$ cat src/rtl/vga_pixel_stream_if.sv
// Byte-stream handshake into the VGA pixel source.
// The producer drives data/valid and the pixel source returns ready.
interface vga_pixel_stream_if;
  logic [7:0] in_data;
  logic       in_valid;
  logic       in_ready;

  modport master (output in_data, output in_valid, input in_ready);
  modport slave  (input in_data, input in_valid, output in_ready);
endinterface

$ cat src/rtl/vga_pixel_stream.sv
// Pixel source for the VGA sync generator: byte FIFO, current-pixel register, RGB222 output.
// Define VGA_STREAM_RLE_EN to run-length decode byte[7:6] into 1..4 repeats of each pixel.
module vga_pixel_stream #(
  parameter int DEPTH = 8,
  parameter int AW    = 3
) (
  input  logic                px_clk,
  input  logic                reset,
  vga_pixel_stream_if.slave   stream,
  input  logic                flush,
  input  logic                activevideo,
  output logic                data_done,
  output logic [5:0]          rgb,
  output logic                underrun
);

  logic [7:0]  mem [DEPTH];
  logic [AW:0] wr_ptr;
  logic [AW:0] rd_ptr;
  logic        full;
  logic        empty;
  logic        wr_en;
  logic [7:0]  rd_byte;

  logic        cur_valid;
  logic [5:0]  cur_color;
  logic        rem_zero;
  logic        consume;
  logic        load;

  assign full    = (wr_ptr[AW] != rd_ptr[AW]) && (wr_ptr[AW-1:0] == rd_ptr[AW-1:0]);
  assign empty   = (wr_ptr == rd_ptr);
  assign wr_en   = stream.in_valid & ~full;
  assign rd_byte = mem[rd_ptr[AW-1:0]];

  assign stream.in_ready = ~full;

  assign consume   = activevideo & cur_valid;
  // Pop on the same edge the last repeat is consumed, so runs follow each other without a bubble.
  assign load      = ~empty & (~cur_valid | (consume & rem_zero));
  assign data_done = ~activevideo | cur_valid;

  // FIFO stage: storage is not reset, only the pointers are
  always_ff @(posedge px_clk) begin
    if (wr_en) begin
      mem[wr_ptr[AW-1:0]] <= stream.in_data;
    end
  end

  always_ff @(posedge px_clk) begin
    if (reset || flush) begin
      wr_ptr <= '0;
      rd_ptr <= '0;
    end else begin
      if (wr_en) wr_ptr <= wr_ptr + (AW+1)'(1);
      if (load)  rd_ptr <= rd_ptr + (AW+1)'(1);
    end
  end

  // Current-pixel stage
  always_ff @(posedge px_clk) begin
    if (reset || flush) begin
      cur_valid <= 1'b0;
    end else if (load) begin
      cur_valid <= 1'b1;
    end else if (consume && rem_zero) begin
      cur_valid <= 1'b0;
    end
  end

  always_ff @(posedge px_clk) begin
    if (load) begin
      cur_color <= rd_byte[5:0];
    end
  end

`ifdef VGA_STREAM_RLE_EN
  logic [1:0] cur_rem;

  assign rem_zero = (cur_rem == 2'd0);

  always_ff @(posedge px_clk) begin
    if (reset || flush) begin
      cur_rem <= 2'd0;
    end else if (load) begin
      cur_rem <= rd_byte[7:6];
    end else if (consume && !rem_zero) begin
      cur_rem <= cur_rem - 2'd1;
    end
  end
`else
  logic unused_run;

  assign rem_zero   = 1'b1;
  assign unused_run = ^rd_byte[7:6];
`endif

  // Output stage: rgb lags activevideo by one cycle; blank and stalled cycles show black
  always_ff @(posedge px_clk) begin
    if (reset || flush) begin
      rgb <= 6'd0;
    end else if (consume) begin
      rgb <= cur_color;
    end else begin
      rgb <= 6'd0;
    end
  end

  always_ff @(posedge px_clk) begin
    if (reset || flush) begin
      underrun <= 1'b0;
    end else if (activevideo && !cur_valid) begin
      underrun <= 1'b1;
    end
  end

endmodule

$ cat src/flat_wrapper.sv
// flat-port wrapper written by rule: the top's interface ports become plain ports
module vga_pixel_stream_flat 
#(
  parameter int DEPTH = 8,
  parameter int AW    = 3
)
  (px_clk, reset, flush, activevideo, data_done, rgb, underrun, stream_in_data, stream_in_valid, stream_in_ready);
  vga_pixel_stream_if stream_i ();
  input  logic px_clk;
  input  logic reset;
  input  logic flush;
  input  logic activevideo;
  output logic data_done;
  output logic [5:0] rgb;
  output logic underrun;
  input wire logic [$bits(stream_i.in_data)-1:0] stream_in_data;
  input wire logic [$bits(stream_i.in_valid)-1:0] stream_in_valid;
  output wire logic [$bits(stream_i.in_ready)-1:0] stream_in_ready;
  assign stream_i.in_data = stream_in_data;
  assign stream_i.in_valid = stream_in_valid;
  assign stream_in_ready = stream_i.in_ready;
  vga_pixel_stream #(.DEPTH(DEPTH), .AW(AW)) u_core (.px_clk(px_clk), .reset(reset), .stream(stream_i), .flush(flush), .activevideo(activevideo), .data_done(data_done), .rgb(rgb), .underrun(underrun));
endmodule
$ cat config.mk
export PLATFORM = asap7
export DESIGN_NAME = vga_pixel_stream_flat
export DESIGN_NICKNAME = d
export VERILOG_FILES = /design/src/rtl/vga_pixel_stream_if.sv /design/src/rtl/vga_pixel_stream.sv /design/src/flat_wrapper.sv
export SDC_FILE = /design/constraint.sdc
export NUM_CORES = 1
export LEC_CHECK = 0
export ABC_CLOCK_PERIOD_IN_PS = 305
export BUFFER_PORTS_ARGS = -buffer_cell BUFx2_ASAP7_75t_R
export CAP_MARGIN = 20
export CORE_MARGIN = 2.5
export CORE_UTILIZATION = 30
export CORNER = TC
export DETAILED_ROUTE_END_ITERATION = 7
export SLEW_MARGIN = 10
export SYNTH_ARGS = -nofsm -noshare
export SYNTH_HDL_FRONTEND = slang
export SYNTH_SLANG_ARGS = --single-unit
$ cat constraint.sdc
# times in ps, capacitances in fF
create_clock -name px_clk -period 305 [get_ports px_clk]
set_input_delay 30.5 -clock px_clk [delete_from_list [all_inputs] [get_ports px_clk]]
set_output_delay 30.5 -clock px_clk [all_outputs]
set_load 0.5 [all_outputs]
$ cat asap7_excerpts/config.mk
# Excerpt of asap7/config.mk
# A value set with ?= is a default, which the design's own settings replace.
export DONT_USE_CELLS          = *x1p*_ASAP7* *xp*_ASAP7*
export DONT_USE_CELLS          += SDF* ICG*
export MIN_ROUTING_LAYER       ?= M2
export MIN_CLK_ROUTING_LAYER   ?= M4
export MAX_ROUTING_LAYER       ?= M7
$ cat asap7_excerpts/tech.lef
# Excerpt of asap7/lef/asap7_tech_1x_201209.lef
LAYER M2
  TYPE ROUTING ;
  DIRECTION HORIZONTAL ;
  WIDTH 0.018 ;
  PITCH 0.045 0.036 ;
END M2
LAYER M3
  TYPE ROUTING ;
  DIRECTION VERTICAL ;
  PITCH 0.036 ;
  WIDTH 0.018 ;
END M3
LAYER M4
  TYPE ROUTING ;
  DIRECTION HORIZONTAL ;
  PITCH 0.048 ;
  WIDTH 0.024 ;
END M4
LAYER M5
  TYPE ROUTING ;
  DIRECTION VERTICAL ;
  PITCH 0.048 ;
  WIDTH 0.024 ;
END M5
LAYER M6
  TYPE ROUTING ;
  DIRECTION HORIZONTAL ;
  PITCH 0.064 ;
  WIDTH 0.032 ;
END M6
LAYER M7
  TYPE ROUTING ;
  DIRECTION VERTICAL ;
  PITCH 0.064 ;
  WIDTH 0.032 ;
  TYPE ROUTING ;
  DIRECTION VERTICAL ;
END M7
# Excerpt of asap7/lef/asap7sc7p5t_28_R_1x_220121a.lef
SITE asap7sc7p5t
  CLASS CORE ;
  SIZE 0.054 BY 0.270 ;
END asap7sc7p5t
$ cat asap7_excerpts/setRC.tcl
# Excerpt of asap7/setRC.tcl
# Resistance in kohm and capacitance in fF, per um of wire. Final timing uses extracted values instead.
set_layer_rc -layer M2 -resistance 4.62311E-02 -capacitance 1.84542E-01
set_layer_rc -layer M3 -resistance 3.63251E-02 -capacitance 1.53955E-01
set_layer_rc -layer M4 -resistance 2.03083E-02 -capacitance 1.89434E-01
set_layer_rc -layer M5 -resistance 1.93005E-02 -capacitance 1.71593E-01
set_layer_rc -layer M6 -resistance 1.18619E-02 -capacitance 1.76146E-01
set_layer_rc -layer M7 -resistance 1.25311E-02 -capacitance 1.47030E-01
set_wire_rc -signal -resistance 3.23151E-02 -capacitance 1.73323E-01
set_wire_rc -clock -resistance 5.13971E-02 -capacitance 1.44549E-01
$ cat asap7_excerpts/cells.lib
/* An excerpt, not the whole library; the values are those that the flow read. It holds, for a
   selection of cell families, the type with the most instances after synthesis (run 1). Some cells
   of the worst setup path after layout (run 1) are included. Delay tables are given for some arcs
   of that path, cut to the rows and columns near its slews and loads. Where several tables fit an
   arc's edges, the slowest sets its delay; tables that set no delay on this path are left out.
   Units and nominal conditions, the same in each file, are given once. Other cells, attributes and
   tables are omitted. */
/* asap7/lib/NLDM/asap7sc7p5t_AO_RVT_TT_nldm_211120.lib.gz */
library (asap7sc7p5t_AO_RVT_TT_nldm_211120) {
  delay_model : table_lookup;
  capacitive_load_unit (1,ff);
  leakage_power_unit : "1pW";
  time_unit : "1ps";
  voltage_unit : "1V";
  input_threshold_pct_fall : 50;
  input_threshold_pct_rise : 50;
  nom_temperature : 25;
  nom_voltage : 0.7;
  output_threshold_pct_fall : 50;
  output_threshold_pct_rise : 50;
  slew_lower_threshold_pct_fall : 10;
  slew_lower_threshold_pct_rise : 10;
  slew_upper_threshold_pct_fall : 90;
  slew_upper_threshold_pct_rise : 90;
  operating_conditions (PVT_0P7V_25C) {
    process : 1;
    temperature : 25;
    voltage : 0.7;
  }
  cell (AO21x2_ASAP7_75t_R) {
    area : 0.10206;
    leakage_power () {
      value : 173.034;
    }
    pin (Y) {
      direction : output;
      function : "(A1 * A2) + (B)";
      max_capacitance : 92.16;
    }
    pin (A1) {
      direction : input;
      capacitance : 0.556339;
      rise_capacitance : 0.556339;
      fall_capacitance : 0.548766;
    }
    pin (A2) {
      direction : input;
      capacitance : 0.5718;
      rise_capacitance : 0.5718;
      fall_capacitance : 0.571398;
    }
    pin (B) {
      direction : input;
      capacitance : 0.572446;
      rise_capacitance : 0.565206;
      fall_capacitance : 0.572446;
    }
  }
}
/* asap7/lib/NLDM/asap7sc7p5t_INVBUF_RVT_TT_nldm_220122.lib.gz */
library (asap7sc7p5t_INVBUF_RVT_TT_nldm_211120) {
  lu_table_template (delay_template_7x7_x1) {
    variable_1 : input_net_transition;
    variable_2 : total_output_net_capacitance;
  }
  cell (BUFx2_ASAP7_75t_R) {
    area : 0.0729;
    pin (Y) {
      direction : output;
      function : "A";
      max_capacitance : 92.16;
      timing () {
        related_pin : "A";
        timing_sense : positive_unate;
        timing_type : combinational;
        cell_fall (delay_template_7x7_x1) {
          index_1 ("5, 10, 20");
          index_2 ("1.44, 2.88");
          values ( \
            "18.469, 21.5177", \
            "20.1543, 23.2247", \
            "23.8343, 26.8191" \
          );
        }
      }
    }
    pin (A) {
      direction : input;
      capacitance : 0.534279;
      rise_capacitance : 0.534279;
      fall_capacitance : 0.53423;
    }
  }
  cell (INVx1_ASAP7_75t_R) {
    area : 0.04374;
    leakage_power () {
      value : 51.1588;
    }
    pin (Y) {
      direction : output;
      function : "!A";
      max_capacitance : 46.08;
    }
    pin (A) {
      direction : input;
      capacitance : 0.619928;
      rise_capacitance : 0.619928;
      fall_capacitance : 0.619647;
    }
  }
}
/* asap7/lib/NLDM/asap7sc7p5t_SEQ_RVT_TT_nldm_220123.lib */
library (asap7sc7p5t_SEQ_RVT_TT_nldm_220123) {
  lu_table_template (delay_template_7x7) {
    variable_1 : input_net_transition;
    variable_2 : total_output_net_capacitance;
  }
  cell (DFFHQNx1_ASAP7_75t_R) {
    area : 0.2916;
    leakage_power () {
      value : 229.737;
    }
    pin (QN) {
      direction : output;
      function : "IQN";
      max_capacitance : 46.08;
      timing () {
        related_pin : "CLK";
        timing_sense : non_unate;
        timing_type : rising_edge;
        cell_rise (delay_template_7x7) {
          index_1 ("10, 20, 40, 80");
          index_2 ("1.44, 2.88");
          values ( \
            "53.4897, 61.4278", \
            "56.7494, 64.6866", \
            "62.1524, 70.0953", \
            "69.5804, 77.5282" \
          );
        }
      }
    }
    pin (CLK) {
      direction : input;
      capacitance : 0.474736;
      rise_capacitance : 0.474467;
      fall_capacitance : 0.474736;
    }
    pin (D) {
      direction : input;
      capacitance : 0.558822;
      rise_capacitance : 0.558822;
      fall_capacitance : 0.555706;
    }
    ff (IQN,IQNN) {
      clocked_on : "CLK";
      next_state : "!D";
    }
  }
}
/* asap7/lib/NLDM/asap7sc7p5t_SIMPLE_RVT_TT_nldm_211120.lib.gz */
library (asap7sc7p5t_SIMPLE_RVT_TT_nldm_211120) {
  lu_table_template (delay_template_7x7_x1) {
    variable_1 : input_net_transition;
    variable_2 : total_output_net_capacitance;
  }
  cell (AND3x1_ASAP7_75t_R) {
    area : 0.08748;
    leakage_power () {
      value : 100.76;
    }
    pin (Y) {
      direction : output;
      function : "(A * B * C)";
      max_capacitance : 46.08;
    }
    pin (A) {
      direction : input;
      capacitance : 0.589755;
      rise_capacitance : 0.589102;
      fall_capacitance : 0.589755;
    }
    pin (B) {
      direction : input;
      capacitance : 0.553015;
      rise_capacitance : 0.553015;
      fall_capacitance : 0.541101;
    }
    pin (C) {
      direction : input;
      capacitance : 0.55229;
      rise_capacitance : 0.55229;
      fall_capacitance : 0.539277;
    }
  }
  cell (OR4x2_ASAP7_75t_R) {
    area : 0.11664;
    pin (Y) {
      direction : output;
      function : "(A) + (B) + (C) + (D)";
      max_capacitance : 92.16;
      timing () {
        related_pin : "B";
        timing_sense : positive_unate;
        timing_type : combinational;
        cell_fall (delay_template_7x7_x1) {
          index_1 ("10, 20");
          index_2 ("1.44, 2.88, 5.76");
          values ( \
            "44.1778, 48.8869, 56.2745", \
            "46.3221, 51.0314, 58.4394" \
          );
        }
      }
    }
    pin (A) {
      direction : input;
      capacitance : 0.594252;
      rise_capacitance : 0.594252;
      fall_capacitance : 0.593237;
    }
    pin (B) {
      direction : input;
      capacitance : 0.551577;
      rise_capacitance : 0.539858;
      fall_capacitance : 0.551577;
    }
    pin (C) {
      direction : input;
      capacitance : 0.548324;
      rise_capacitance : 0.536945;
      fall_capacitance : 0.548324;
    }
    pin (D) {
      direction : input;
      capacitance : 0.565738;
      rise_capacitance : 0.553435;
      fall_capacitance : 0.565738;
    }
  }
  cell (XNOR2x2_ASAP7_75t_R) {
    area : 0.16038;
    pin (Y) {
      direction : output;
      function : "(A * B) + (!A * !B)";
      max_capacitance : 92.16;
      timing () {
        related_pin : "B";
        timing_sense : negative_unate;
        timing_type : combinational;
        when : "!A";
        cell_fall (delay_template_7x7_x1) {
          index_1 ("20, 40");
          index_2 ("1.44, 2.88");
          values ( \
            "38.2382, 41.883", \
            "42.1618, 45.8018" \
          );
        }
      }
    }
    pin (A) {
      direction : input;
      capacitance : 0.972655;
      rise_capacitance : 0.968393;
      fall_capacitance : 0.972655;
    }
    pin (B) {
      direction : input;
      capacitance : 0.940348;
      rise_capacitance : 0.940348;
      fall_capacitance : 0.83577;
    }
  }
}
# == Use of the excerpt's cells after synthesis (run 1) ==
# synth_cells_by_type
cell_type,n,total_area_um2
DFFHQNx1,70,20.412
INVx1,61,2.668
AND3x1,51,4.461
AO21x2,37,3.776
BUFx2,9,0.656
XNOR2x2,4,0.642
types not in the excerpt (22),163,17.671
total,395,50.286

# == Cell delays on the worst setup path of the routed design (run 1) ==
# With extracted wires. A load is pins plus wire; the timer also models wire resistance, so a delay can differ from the table's value at that load.
# layout_path_start
path_kind,reg2out
launch_clock_arrival_ps,62.8
# layout_path_arcs
cell_type,pins,edges,wire_delay_in_ps,in_slew_ps,load_cap_fF,arc_delay_ps,out_arrival_ps
DFFHQNx1,CLK -> QN,rise -> rise,0.0,22.6,1.94,60.1,122.9
XNOR2x2,B -> Y,rise -> fall,0.2,29.4,1.66,40.6,163.7
OR4x2,B -> Y,fall -> fall,0.2,12.9,3.20,50.2,214.1
BUFx24,A -> Y,fall -> fall,0.3,24.0,2.51,29.9,244.3
BUFx2,A -> Y,fall -> fall,0.3,9.4,0.72,18.4,263.0
# layout_capture
t_arrival_ps,263.0
required_time_ps,274.5
setup_slack_ps,11.5

==> summary.md, run 1 <==
| Metric | Value |
|---|---|
| Most common cell after layout, fill and taps aside | `DFFHQNx1` |
| R2R setup slack | `18 ps` |
| First-pass GRT wire length | `1.532 mm` |
| HPWL after detailed placement | `655.2 um` |
| DIE HEIGHT | `17.95 um` |
| Clock Sinks | `70` |
| Final ANT Viol Nets | `0` |
| Max-Slew Margin vs Limit | `69.26%` |
| CP required | `275 ps` |
| Most frequent cells in the layout | `DFFHQNx1, INVx1, AND3x1` |
| Gr usage total | `3.748%` |
| Htree depth | `3` |
| Share of layout cells above drive strength 1 | `36.53%` |
| Crit path to | `stream_in_ready` |
| R2R cell count | `6` |
| Root buf cell | `BUFx4` |
| Vias | `3263` |
| LEAKAGE | `56.39 nW` |
| Final setup fails | `0` |
| Power per cell area | `10760 nW/um^2` |
| Final nets | `435` |
| Clock Latency Late Sink | `63 ps` |
| Clock-pin slew on the worst setup and hold paths | `23 ps` |
| Synth Instances | `395` |
| Post-synth cell types | `28` |
| Mapped Avg Cell Area | `0.1273 um^2` |
| RSZ-0062 raised after global routing | `no` |
| Gpl congestion | `0.5088` |
| WL final | `962 um` |
| Largest net degree at the start of global routing | `52` |
| CP peak stage delay | `60 ps` |
| Final-report hold violation count | `0` |
| Clock buffer count from CTS | `9` |
| Clk_skew | `4.248 ps` |
| Slew @ Worst Pin | `98.36 ps` |
| Vias in the first global route | `3057` |
| Critical path peak fanout | `2` |
| Wire length on M2 | `401 um` |
| Total grt overflow | `0` |
| Max Slew Vio Count | `0` |
| DRT Pass-1 Iters | `4` |
| Drt drc | `0` |
| Die Area | `322.1 um^2` |
| TNS Setup | `0 ps` |
| Slowest-stage cell, CP | `DFFHQNx1` |
| Status | `finished, final reports clean` |
| Setup crit end kind | `output port` |
| Max_cap viols | `0` |
| Critical path cell sequence | `XNOR2x2, OR4x2, BUFx24, BUFx2` |
| Worst EP arrival | `263 ps` |
| Post-Syn Area | `50.29 um^2` |
| Syn. warnings | `1` |
| CP Class | `flip-flop to output port` |
| Share of the yosys chip area belonging to registers | `40.59%` |
| Initial Util | `30.70%` |
| Critical Path Start | `u_core.rd_ptr[3]` |
| Reg2reg end | `u_core.mem[6][1]` |
| Core Area | `163.8 um^2` |
| IO Pins | `22` |
| Startpoint Class | `flip-flop` |
| # fillers | `789` |
| # diodes | `0` |
| Row cnt | `47` |
| Area delta synth->final | `11.63%` |
| Vias per cell | `6.263` |
| Max VDD drop | `0.002357 V` |
| Syn Nets | `408` |
| Port Buffers | `19` |
| WL/cell | `1.846 um` |
| Layout Cells excl Fill | `521` |
| DP Cell Count | `496` |
| Initial drt markers | `74` |
| Final min period | `293.5 ps` |
| Worst r2r src | `u_core.rd_ptr[3]` |
| Flops & latches, synth | `70` |
| Final cycle utilization of the critical path | `96.25%` |
| CTS tree | `done` |
| Min-delay src | `reset` |
| HP Class | `primary input to flip-flop` |
| M3 Routed Length | `459 um` |
| M4 wire len | `71 um` |
| Max Root-Sink Buffers | `2` |
| Peak Freq | `3407 MHz` |
| Die Width | `17.95 um` |
-- synth_stat cells --
| library cell | number | area share, % |
|---|---|---|
| OAI21x1 | 6 | 1.4 |
| NAND2x2 | 8 | 2.3 |
| AND3x1 | 51 | 8.9 |
| BUFx6f | 6 | 1.7 |
| OA31x2 | 6 | 2.6 |
| AND4x1 | 4 | 0.81 |
| BUFx3 | 2 | 0.35 |
| AO21x1 | 31 | 5.4 |
| INVx1 | 61 | 5.3 |
| AND2x2 | 7 | 1.2 |
| OR2x2 | 2 | 0.35 |
| NOR2x1 | 13 | 2.3 |
| OA211x2 | 12 | 2.8 |
| XNOR2x2 | 4 | 1.3 |
| OR3x1 | 1 | 0.17 |
| DFFHQNx1 | 70 | 41 |
| BUFx12f | 2 | 1.0 |
| BUFx4f | 2 | 0.46 |
| BUFx2 | 9 | 1.3 |
| XOR2x1 | 1 | 0.35 |
| OR4x1 | 2 | 0.41 |
| AND4x2 | 5 | 1.2 |
| XOR2x2 | 3 | 0.96 |
| AO21x2 | 37 | 7.5 |
| AOI21x1 | 3 | 0.70 |
| NAND2x1 | 30 | 5.2 |
| OA21x2 | 14 | 2.8 |
| AND3x2 | 3 | 0.61 |
-- stage by stage --
stage / utilization [%] / worst slack [ps] / hold slack, ps / total power [mW] / instance area, um^2
2_1_floorplan: - / 50.40 / 40.34 / 0.4172 / 50.29
5_1_grt: 34.27 / 1.240 / 1.312 / 0.6225 / 56.13
6_report: 34.27 / 11.45 / 5.395 / 0.6042 / 56.13
3_3_place_gp: 32.46 / 33.59 / 53.47 / 0.4286 / 53.16
4_1_cts: 34.19 / 7.738 / 0.02106 / 0.6066 / 55.99
3_5_place_dp: 32.46 / 33.74 / 53.96 / 0.4297 / 53.16
-- final cells by class --
type	count	area, um^2	area share (%)
tap	94	2.741	4.883
sequential	70	20.43	36.39
timing repair buffer	37	3.849	6.857
clock buffer	14	1.545	2.753
multi-input combinational	243	24.76	44.10
inverter	61	2.668	4.753
clock inverter	2	0.1458	0.2597
-- cell families (layout without fill, tap and decap cells) --
| family | Yosys count | after routing | synth area share [%] |
|---|---|---|---|
| compound gates | 109 | 109 | 23.22 |
| xor+xnor | 8 | 8 | 2.580 |
| buf+inv | 82 | 114 | 10.21 |
| flops | 70 | 70 | 40.59 |
| simple gates | 126 | 126 | 23.40 |
-- state kept, by name, summed over array words and instances, names as in the netlist --
register / flops
u_core.cur_color: 6
u_core.underrun: 1
u_core.wr_ptr: 4
u_core.rd_ptr: 4
u_core.cur_valid: 1
u_core.mem: 48
u_core.rgb: 6
-- power by group --
group          leakage (nW)  switching (mW)  internal (mW)
registers              15.6          0.0168          0.311
logic                  38.8          0.0378         0.0528
clock network          2.01          0.0960         0.0902
total                  56.4           0.150          0.454
-- timing repair --
| item | in CTS | in global routing |
|---|---|---|
| endpoints found under the hold margin | 1 | 2 |
| resized for setup | 1 | 0 |
| setup endpoints to repair | 1 | 0 |
| setup buffers | 4 | 0 |
| hold buffers | 1 | 2 |
-- per-layer routing --
layer	up-vias	GRT usage (%)	part of all wire [%]
M1	1363	-	-
M2	1733	8.183	42
M4	23	1.370	7.4
M6	0	0	0
M7	-	0	0
M5	0	1.532	3.1
M3	144	7.180	48
-- worst max-delay path, delay by kind of cell (launching register included) --
family                    cells  cell delay (ps)
buffers and inverters         2               48
DFF                           1               60
xor gates and xnor gates      1               41
and+or+nand+nor               1               50
-- worst min-delay path by stage --
stage                       endpoint  cells after the start
global placement     u_core.underrun                      1
CTS                 u_core.mem[7][4]                      2
finish               u_core.underrun                      3
global route         u_core.underrun                      3
detailed placement   u_core.underrun                      1
floorplan            u_core.underrun                      2
No activity file was read; power rests on OpenSTA's default activity.
==> run 2: changes to the inputs <==
--- a/config.mk
+++ b/config.mk
@@ -5,6 +5,7 @@
 export SDC_FILE = /design/constraint.sdc
 export NUM_CORES = 1
 export LEC_CHECK = 0
+export ABC_AREA = 1
 export ABC_CLOCK_PERIOD_IN_PS = 305
 export BUFFER_PORTS_ARGS = -buffer_cell BUFx2_ASAP7_75t_R
 export CAP_MARGIN = 20
@@ -16,3 +17,4 @@
 export SYNTH_ARGS = -nofsm -noshare
 export SYNTH_HDL_FRONTEND = slang
 export SYNTH_SLANG_ARGS = --single-unit
+export TNS_END_PERCENT = 10
==> summary.md, run 2 <==
| Metric | Value |
|---|---|
| Row cnt | `53 (was 47)` |
| HPWL after detailed placement | `817.6 um (was 655.2 um)` |
| Worst r2r src | `u_core.wr_ptr[2] (was u_core.rd_ptr[3])` |
| Min-delay src | `flush (was reset)` |
| Area contributors post-synth | `DFFHQNx1, NAND3x1, OAI21x1, NAND2x2, AOI211x1 (was DFFHQNx1, AND3x1, AO21x2, AO21x1, INVx1)` |
| Die Width | `19.60 um (was 17.95 um)` |
| Final ANT Viol Nets | `0 (unchanged)` |
| Dominant cell type by area after synthesis | `DFFHQNx1 (unchanged)` |
| CP Class | `flip-flop to flip-flop (was flip-flop to output port)` |
| Commonest cells in the netlist | `INVx1, DFFHQNx1, OAI21x1 (was DFFHQNx1, INVx1, AND3x1)` |
| Initial drt markers | `42 (was 74)` |
| TNS Setup | `0 ps (unchanged)` |
| Gpl congestion | `0.5285 (was 0.5088)` |
| Syn. warnings | `1 (unchanged)` |
| Main synth FF type | `DFFHQNx1 (unchanged)` |
| # diodes | `0 (unchanged)` |
| Most frequent cells in the layout | `INVx1, DFFHQNx1, OAI21x1 (was DFFHQNx1, INVx1, AND3x1)` |
| DRT Pass-1 Iters | `3 (was 4)` |
| Peak Freq | `3446 MHz (was 3407 MHz)` |
| CP peak stage delay | `73 ps (was 60 ps)` |
| Share of the yosys chip area belonging to registers | `31.90% (was 40.59%)` |
| Critical path peak fanout | `52 (was 2)` |
| Max_cap viols | `0 (unchanged)` |
| Most common cell after layout, fill and taps aside | `INVx1 (was DFFHQNx1)` |
| Vias | `3682 (was 3263)` |
| Clock Sinks | `70 (unchanged)` |
| Clock buffer count from CTS | `9 (unchanged)` |
| Register Area | `20.41 um^2 (was 20.43 um^2)` |
| Post-synth cell types | `21 (was 28)` |
| Synth Instances | `475 (was 395)` |
| Wire length on M2 | `460 um (was 401 um)` |
| Root buf cell | `BUFx4 (unchanged)` |
| Vias in the first global route | `3550 (was 3057)` |
| Syn Nets | `488 (was 408)` |
| M4 wire len | `73 um (was 71 um)` |
| Top-area cell type share of the netlist area | `31.90% (was 40.59%)` |
| Final cycle utilization of the critical path | `95.14% (was 96.25%)` |
| Htree depth | `3 (unchanged)` |
| Area delta synth->final | `7.176% (was 11.63%)` |
| Final nets | `502 (was 435)` |
| Mapped Avg Cell Area | `0.1347 um^2 (was 0.1273 um^2)` |
| Flops & latches, synth | `70 (unchanged)` |
| Dominant delay contributor by cell family on the critical path | `flip-flops (unchanged)` |
| Largest family of logic cells by synthesized area | `simple AND/OR/NAND/NOR gates (unchanged)` |
| Clock-pin slew on the worst setup and hold paths | `22 ps (was 23 ps)` |
| IO Pins | `22 (unchanged)` |
| Max-Slew Margin vs Limit | `59.61% (was 69.26%)` |
| Max Slew Vio Count | `0 (unchanged)` |
| Worst EP arrival | `341 ps (was 263 ps)` |
| HP Class | `primary input to flip-flop (unchanged)` |
| DP Cell Count | `584 (was 496)` |
| Largest register FFs | `48 (unchanged)` |
| Setup bufs post-CTS | `0 (was 4)` |
| Most used cell, CP | `OAI21x1` |
| Setup crit end kind | `flip-flop (was output port)` |
| Vias per cell | `6.137 (was 6.263)` |
| Share of layout cells above drive strength 1 | `29.96% (was 36.53%)` |
| Multi-input gate area | `36.41 um^2 (was 24.76 um^2)` |
| CTS Hold Bufs | `0 (was 1)` |
| Drt drc | `0 (unchanged)` |
| Power per cell area | `9267 nW/um^2 (was 10760 nW/um^2)` |
| Die Area | `384.3 um^2 (was 322.1 um^2)` |
| Compound-Gate Fraction of Synth Area | `21.28% (was 23.22%)` |
| Total grt overflow | `0 (unchanged)` |
| CP required | `356 ps (was 275 ps)` |
| Status | `finished, final reports clean (unchanged)` |
| Gr usage total | `3.710% (was 3.748%)` |
| Clk_skew | `4.296 ps (was 4.248 ps)` |
| M3 Routed Length | `550 um (was 459 um)` |
| CTS tree | `done (unchanged)` |
| Simple-gate area share of the yosys netlist | `33.29% (was 23.40%)` |
| Max Root-Sink Buffers | `2 (unchanged)` |
| Core Area | `207.9 um^2 (was 163.8 um^2)` |
| Startpoint Class | `flip-flop (unchanged)` |
| Largest net degree at the start of global routing | `53 (was 52)` |
| Final setup fails | `0 (unchanged)` |
| First-pass GRT wire length | `1.807 mm (was 1.532 mm)` |
| Critical path cell sequence | `XOR2x1, NOR2x1, NAND2x1, OAI21x1, BUFx10, OAI21x1, NAND2x2 (was XNOR2x2, OR4x2, BUFx24, BUFx2)` |
| Top-count cell post-synth | `INVx1 (was DFFHQNx1)` |
| Slew @ Worst Pin | `129.3 ps (was 98.36 ps)` |
| Initial Util | `30.79% (was 30.70%)` |
| Slowest-stage cell, CP | `DFFHQNx1 (unchanged)` |
| Adder-cell area share of the yosys netlist | `0% (unchanged)` |
| Post-Syn Area | `63.99 um^2 (was 50.29 um^2)` |
| DIE HEIGHT | `19.60 um (was 17.95 um)` |
| XOR/XNOR share of the synthesized area | `2.324% (was 2.580%)` |
| Max VDD drop | `0.002166 V (was 0.002357 V)` |
| Layout Cells excl Fill | `600 (was 521)` |
| Final min period | `290.2 ps (was 293.5 ps)` |
| RSZ-0062 raised after global routing | `no (unchanged)` |
| Clock Latency Late Sink | `64 ps (was 63 ps)` |
| LEAKAGE | `57.37 nW (was 56.39 nW)` |
| Critical Path Start | `u_core.wr_ptr[2] (was u_core.rd_ptr[3])` |
| Port Buffers | `19 (unchanged)` |
| Post_cts resized | `0 (was 1)` |
| WL final | `1.109 mm (was 962 um)` |
| Asr flop ratio synth | `0% (unchanged)` |
| # fillers | `931 (was 789)` |
| Crit path buf inv count | `1 (was 2)` |
| WL/cell | `1.848 um (was 1.846 um)` |
| Final-report hold violation count | `0 (unchanged)` |
[run 2: layout make-up]
class                   count  share of cell area, %
clock inverters             2                 0.2126
multi-input cells         286                  53.08
clock buffers              14                  2.253
well taps                 106                  4.507
inverters                  84                  5.400
repair buffers             38                  4.783
flip-flops and latches     70                  29.76
[run 2: path summary, 6_finish.rpt]
path / to / cells past startpoint / slack [ps]
max: u_core.mem[1][1] / 7 / 15
min: u_core.rd_ptr[2] / 4 / 3
max reg2reg: u_core.mem[1][1] / 7 / 15
min reg2reg: u_core.rgb[0] / 2 / 64
[run 2: worst min-delay path: stages]
cell and delay (ps):
BUFx2 13, NOR2x1 17, OAI21x1 11, NOR2x1 9
[run 2: cell families after synthesis]
group | Yosys count
AND/OR/NAND/NOR | 172
XOR/XNOR | 9
buffers and inverters | 119
AO/OA/AOI/OAI | 105
flip-flops | 70
[run 2: metal layers]
layer  part of all wire [%]  GRT usage [%]  vias to the layer above
M5                      2.2          1.250                        0
M4                      6.6          1.228                       21
M6                        0              0                        0
M2                       41          8.075                     2044
M1                        -              -                     1519
M3                       50          7.428                       98
M7                        0              0                        -
[run 2: through the flow]
step | instance area (um^2) | hold slack, ps | setup slack [ps] | util [%] | power [mW]
floorplan | 63.99 | 50.28 | 38.24 | - | 0.4480
global placement | 66.89 | 64.04 | 32.18 | 32.18 | 0.4570
detailed placement | 66.89 | 65.21 | 31.09 | 32.18 | 0.4589
CTS | 68.58 | 1.157 | 30.32 | 32.99 | 0.6388
global route | 68.58 | 1.550 | 12.01 | 32.99 | 0.6546
finish | 68.58 | 3.140 | 14.82 | 32.99 | 0.6356
[run 2: report_power, final]
group	internal, mW	switching, mW
Clock	0.0902	0.0989
Sequential	0.308	0.0103
Combinational	0.0506	0.0777
